<file path="src/rtl/mips32_mem_arbiter.sv">
// mips32_mem_arbiter
// ------------------
// Single-port memory arbiter for the pipelined MIPS32 core. One unified
// instruction/data memory is shared between the program loader/debug port
// (ld_*), the MEM-stage data port (d_*) and the IF-stage fetch port (i_*).
// The arbiter also drives cpu_hold to stall the pipeline when a CPU request
// is denied or while the loader owns memory.
//
// Optional feature macro: MIPS32_ARB_STARVE_GUARD_EN
//   defined   : fetch starvation counter and fetch promotion are active
//   undefined : fixed priority loader > data > fetch, starve_cnt_o tied to 0
//
// Ports:
//   clk1, rst_n                   clock (rising edge), async active-low reset
//   ld_req/ld_we/ld_addr/ld_wdata loader request; ld_gnt, ld_rvalid
//   d_req/d_we/d_addr/d_wdata     data port request; d_gnt, d_rvalid
//   i_req/i_addr                  fetch request; i_gnt, i_rvalid
//   rdata                         shared read data, qualified by *_rvalid
//   mem_en/mem_we/mem_addr/mem_wdata/mem_rdata  memory array interface
//   cpu_hold                      pipeline stall request
//   starve_cnt_o                  current fetch starvation count
module mips32_mem_arbiter #(
    parameter int AW         = 10,
    parameter int DW         = 32,
    parameter int STARVE_MAX = 4
) (
    input  logic          clk1,
    input  logic          rst_n,
    input  logic          ld_req,
    input  logic          ld_we,
    input  logic [AW-1:0] ld_addr,
    input  logic [DW-1:0] ld_wdata,
    output logic          ld_gnt,
    output logic          ld_rvalid,
    input  logic          d_req,
    input  logic          d_we,
    input  logic [AW-1:0] d_addr,
    input  logic [DW-1:0] d_wdata,
    output logic          d_gnt,
    output logic          d_rvalid,
    input  logic          i_req,
    input  logic [AW-1:0] i_addr,
    output logic          i_gnt,
    output logic          i_rvalid,
    output logic [DW-1:0] rdata,
    output logic          mem_en,
    output logic          mem_we,
    output logic [AW-1:0] mem_addr,
    output logic [DW-1:0] mem_wdata,
    input  logic [DW-1:0] mem_rdata,
    output logic          cpu_hold,
    output logic [3:0]    starve_cnt_o
);

    typedef enum logic [1:0] {
        RUN  = 2'd0,
        LOAD = 2'd1,
        EXIT = 2'd2
    } state_t;

    localparam logic [1:0] OWN_NONE = 2'd0;
    localparam logic [1:0] OWN_LD   = 2'd1;
    localparam logic [1:0] OWN_D    = 2'd2;
    localparam logic [1:0] OWN_I    = 2'd3;

    // The promotion threshold must fit the 4-bit saturating counter.
    if (STARVE_MAX < 1 || STARVE_MAX > 15) begin : g_bad_starve_max
        $error("mips32_mem_arbiter: STARVE_MAX must be in 1..15");
    end

    state_t     state;
    state_t     state_nxt;
    logic [1:0] owner;
    logic       promote;

    always_ff @(posedge clk1 or negedge rst_n) begin
        if (!rst_n) begin
            state <= RUN;
        end else begin
            state <= state_nxt;
        end
    end

    // Grants are purely combinational so an uncontested request is served in
    // the same cycle. The loader entry cycle is still RUN, but ld_req wins it,
    // so the CPU request arriving alongside the first ld_req is denied.
    always_comb begin
        state_nxt = state;
        ld_gnt    = 1'b0;
        d_gnt     = 1'b0;
        i_gnt     = 1'b0;
        case (state)
            RUN: begin
                if (ld_req) begin
                    ld_gnt    = 1'b1;
                    state_nxt = LOAD;
                end else if (d_req && i_req && promote) begin
                    i_gnt = 1'b1;
                end else if (d_req) begin
                    d_gnt = 1'b1;
                end else if (i_req) begin
                    i_gnt = 1'b1;
                end
            end
            LOAD: begin
                if (ld_req) begin
                    ld_gnt = 1'b1;
                end else begin
                    state_nxt = EXIT;
                end
            end
            // Quiet cycle: lets the last loader rvalid drain before any CPU grant.
            EXIT: begin
                state_nxt = RUN;
            end
            default: begin
                state_nxt = RUN;
            end
        endcase
    end

    always_comb begin
        mem_addr  = '0;
        mem_wdata = '0;
        mem_we    = 1'b0;
        if (ld_gnt) begin
            mem_addr  = ld_addr;
            mem_wdata = ld_wdata;
            mem_we    = ld_we;
        end else if (d_gnt) begin
            mem_addr  = d_addr;
            mem_wdata = d_wdata;
            mem_we    = d_we;
        end else if (i_gnt) begin
            mem_addr  = i_addr;
        end
    end

    assign mem_en = ld_gnt | d_gnt | i_gnt;

    // Owner tag of the read issued this cycle; its data returns next cycle.
    // Reset clears it asynchronously so a pending rvalid vanishes at once.
    always_ff @(posedge clk1 or negedge rst_n) begin
        if (!rst_n) begin
            owner <= OWN_NONE;
        end else if (ld_gnt && !ld_we) begin
            owner <= OWN_LD;
        end else if (d_gnt && !d_we) begin
            owner <= OWN_D;
        end else if (i_gnt) begin
            owner <= OWN_I;
        end else begin
            owner <= OWN_NONE;
        end
    end

    assign ld_rvalid = (owner == OWN_LD);
    assign d_rvalid  = (owner == OWN_D);
    assign i_rvalid  = (owner == OWN_I);
    assign rdata     = mem_rdata;

    assign cpu_hold = ld_req | (state != RUN) | (d_req & ~d_gnt) | (i_req & ~i_gnt);

`ifdef MIPS32_ARB_STARVE_GUARD_EN
    localparam logic [3:0] STARVE_TH = 4'(STARVE_MAX);

    logic [3:0] starve_cnt;
    logic       promote_q;

    // Promotion is registered from the registered count, so fetch wins the
    // cycle after the count has reached the threshold.
    always_ff @(posedge clk1 or negedge rst_n) begin
        if (!rst_n) begin
            starve_cnt <= 4'd0;
            promote_q  <= 1'b0;
        end else if (i_req && !i_gnt) begin
            if (starve_cnt != 4'd15) begin
                starve_cnt <= starve_cnt + 4'd1;
            end
            promote_q <= (starve_cnt >= STARVE_TH);
        end else begin
            starve_cnt <= 4'd0;
            promote_q  <= 1'b0;
        end
    end

    assign promote      = promote_q;
    assign starve_cnt_o = starve_cnt;
`else
    assign promote      = 1'b0;
    assign starve_cnt_o = 4'd0;
`endif

endmodule

</file>
<file path="config.mk">
export PLATFORM = asap7
export DESIGN_NAME = mips32_mem_arbiter
export DESIGN_NICKNAME = d
export VERILOG_FILES = /design/src/rtl/mips32_mem_arbiter.sv
export SDC_FILE = /design/constraint.sdc
export NUM_CORES = 1
export LEC_CHECK = 0
export BUFFER_PORTS_ARGS = -buffer_cell BUFx2_ASAP7_75t_R
export CELL_PAD_IN_SITES_DETAIL_PLACEMENT = 1
export CELL_PAD_IN_SITES_GLOBAL_PLACEMENT = 1
export CORE_MARGIN = 0.75
export CORE_UTILIZATION = 15
export CORNER = TC
export CTS_CLUSTER_SIZE = 40
export DETAILED_ROUTE_END_ITERATION = 12
export GPL_TIMING_DRIVEN = 0
export PLACE_DENSITY = 0.86
export SLEW_MARGIN = 0
export SYNTH_ARGS = -nofsm -noshare
export SYNTH_HDL_FRONTEND = slang
export SYNTH_SLANG_ARGS = --single-unit
</file>
<file path="constraint.sdc">
# times in ps, capacitances in fF
create_clock -name clk1 -period 226 [get_ports clk1]
set_input_delay 0 -clock clk1 [delete_from_list [all_inputs] [get_ports clk1]]
set_output_delay 0 -clock clk1 [all_outputs]
set_load 5 [all_outputs]
</file>
==> flow_metrics.env <==
export IMPL_clk_path_buf_depth=2
export IMPL_h_tree_depth=1
export IMPL_final_antenna_net_count=0
export IMPL_cp_slowest_cell="DFFASRHQNx1"
export IMPL_drt_wirelength_per_cell_um=2.02
export IMPL_synth_seq_cells=4
export IMPL_avgSynthCellArea_um2=0.114
export IMPL_nNetsFinal=467
export IMPL_hold_violations=1
export IMPL_fin_area_um2=35.2
export IMPL_io_buffers=182
export IMPL_worst_path_most_repeated_cell="BUFx6f"
export IMPL_syn2layout_area_growth_pct=159
export IMPL_drv_cap=0
export IMPL_m3_length_um=369
export IMPL_num_antenna_cells=0
export IMPL_grt_max_degree=11
export IMPL_layout_setup_ws_ps=-18.6
export IMPL_drive_above_1_share_pct=92.2
export IMPL_hold_slack_ps=-0.483
export IMPL_viasPerCell=5.88
export IMPL_setup_viol=44
export IMPL_period_needed_ps=245
export IMPL_syn_cell_area_um2=13.6
export IMPL_drc=0
export IMPL_rows=35
export IMPL_yosys_top_cells_area="AO32x2 (32%), BUFx2 (23%), AO222x2 (13%)"
export IMPL_dpl_hpwl_um=657
export IMPL_place_area_um2=29.2
export IMPL_skew_ps=0.684
export IMPL_slew_violations=0
export IMPL_min_period_over_period_pct=108
export IMPL_wirelength_um=813
export IMPL_crit_type="flip-flop to primary output"
export IMPL_synth_top_area_cell="AO32x2"
export IMPL_worstPathRequired_ps=226
export IMPL_num_vias=2364
export IMPL_crit_fanout=5
export IMPL_crit_path_start_kind="flip-flop"
export IMPL_ys_warnings_count=1
export IMPL_cts_tree="built"
export IMPL_netlist_area_leader_share_pct=31.9
export IMPL_path_cells="AND4x2 -> BUFx6f -> BUFx6f -> AO222x2 -> BUFx6f"
export IMPL_status="complete, but fails checks"
export IMPL_grt_usage_pct=7.78
export IMPL_worst_pin_slew_ps=38.6
export IMPL_seq_area_frac_synth_pct=11.2
export IMPL_cts_root_buf="BUFx2"
export IMPL_pin_count=220
export IMPL_drtIter0Drc=55
export IMPL_grt_pass1_vias=2621
export IMPL_leakagePower_nw=37.7
export IMPL_cts_made_buffers=3
export IMPL_cts_sinks=4
export IMPL_ys_types=20
export IMPL_cp_end_kind="primary output"
export IMPL_synth_cells=119
export IMPL_dp_slack_ps=-2.87
export IMPL_hp_class="input port to flip-flop"
export IMPL_place_congestion=0.546
export IMPL_core_area_um2=89.8
export IMPL_insertion_delay_ps=34
export IMPL_wl_m4_um=105
export IMPL_slew_headroom_pct=87.9
export IMPL_utilization_pct=39.2
export IMPL_chipHeight_um=11.0
export IMPL_power_density_mw_per_mm2=7370
export IMPL_initial_core_util_pct=15.1
export IMPL_first_pass_iters=3
export IMPL_clkTransAtPathRegs_ps=10
export IMPL_max_freq_mhz=4090
export IMPL_finalPower_mw=0.260
export IMPL_wirelength_m2_um=234
export IMPL_die_area_um2=121
export IMPL_die_width_um=11.0
export IMPL_grt_pass1_wl_mm=1.23
export IMPL_tns_ps=-660
export IMPL_grt_overflow_total=0
export IMPL_cp_arrival_ps=245
export IMPL_violations="negative hold slack, negative setup slack"
export IMPL_placedCellCount=377
export IMPL_finalNonFillerCells=402
export IMPL_rsz0062_at_grt="yes"
export IMPL_peakVddDrop_mv=1.63
export IMPL_crit_path_max_incr_delay_ps=68
-- layout make-up --
type	instances	area [µm²]
plain buffers	50	4.46
well taps	70	2.04
clock buffers	3	0.219
tie cells	8	0.350
multi-input cells	57	7.51
fillers	612	54.6
inverters	6	0.350
flip-flops and latches	4	1.52
repair buffers	204	18.8
-- logic make-up after synthesis --
kind of cell | Yosys count | share of synthesized area [%]
buf+inv | 56 | 32.9
compound gates | 47 | 48.4
other cells | 2 | 0.644
flops | 4 | 11.2
simple gates | 10 | 6.87
-- worst paths after layout --
path,end,cells after the start,start,slack (ps)
worst max-delay path,mem_addr[4],5,state[1]$_DFFE_PN0P_,-19
worst min register to register,state[1]$_DFFE_PN0P_,2,state[0]$_DFFE_PN0P_,77
max in group asynchronous,state[1]$_DFFE_PN0P_,4,rst_n,206
min in group asynchronous,owner[1]$_DFF_PN0_,4,rst_n,4
worst min-delay path,owner[1]$_DFF_PN0_,3,d_we,-0.5
worst max register to register,owner[1]$_DFF_PN0_,6,state[1]$_DFFE_PN0P_,23
-- synth_stat cells --
cell type    number
AND2x2            3
AND3x1            1
AND4x2            1
AND5x1            1
AO21x1            2
AO222x2          10
AO32x2           33
AOI211x1          1
BUFx12f           1
BUFx2            43
BUFx3             2
BUFx6f            4
DFFASRHQNx1       4
INVx1             5
INVx5             1
NOR2x1            3
OAI22x1           1
OR3x1             1
TIEHIx1           1
TIELOx1           1
-- power by group --
part | internal, mW | switching, mW
Combinational | 0.118 | 0.102
Clock | 0.0133 | 0.00838
Sequential | 0.0164 | 0.00133
Total | 0.148 | 0.112
-- per-layer routing --
metal | GRT usage (%) | part of all wire (%)
M2 | 12.9 | 29
M3 | 15.7 | 45
M4 | 4.28 | 13
M5 | 5.50 | 13
M6 | 0 | 0
M7 | 0 | 0
-- registers in the layout, indices dropped and copies added, names as in the netlist --
name	flops
owner	2
state	2
-- worst max-delay path: cells and delay by family, from the launching register on --
| kind | cells | cell delay [ps] |
|---|---|---|
| AO/OA/AOI/OAI | 1 | 43 |
| buffers and inverters | 3 | 65 |
| flip-flops | 1 | 68 |
| AND/OR/NAND/NOR | 1 | 32 |
-- repair_timing --
| item | in CTS | in global routing |
|---|---|---|
| endpoints found under the setup margin | 46 | 47 |
| resized for setup | 148 | 7 |
| setup buffers | 9 | 1 |
| endpoints found under the hold margin | 7 | 1 |
| hold buffers | 7 | 2 |
| pin swaps | 44 | 2 |
| cloned | 4 | 1 |
-- cell usage in the layout, fill, tap and decap left out, drive strengths merged, types with 2 or more instances in the layout --
| cell | instances |
|---|---|
| BUF | 257 |
| INV | 6 |
| AO32 | 33 |
| AO222 | 10 |
| AO21 | 2 |
| DFFASRHQN | 4 |
| TIELO | 4 |
| TIEHI | 4 |
| AND2 | 3 |
| NOR2 | 3 |
Power figures use the tool's default switching activity.
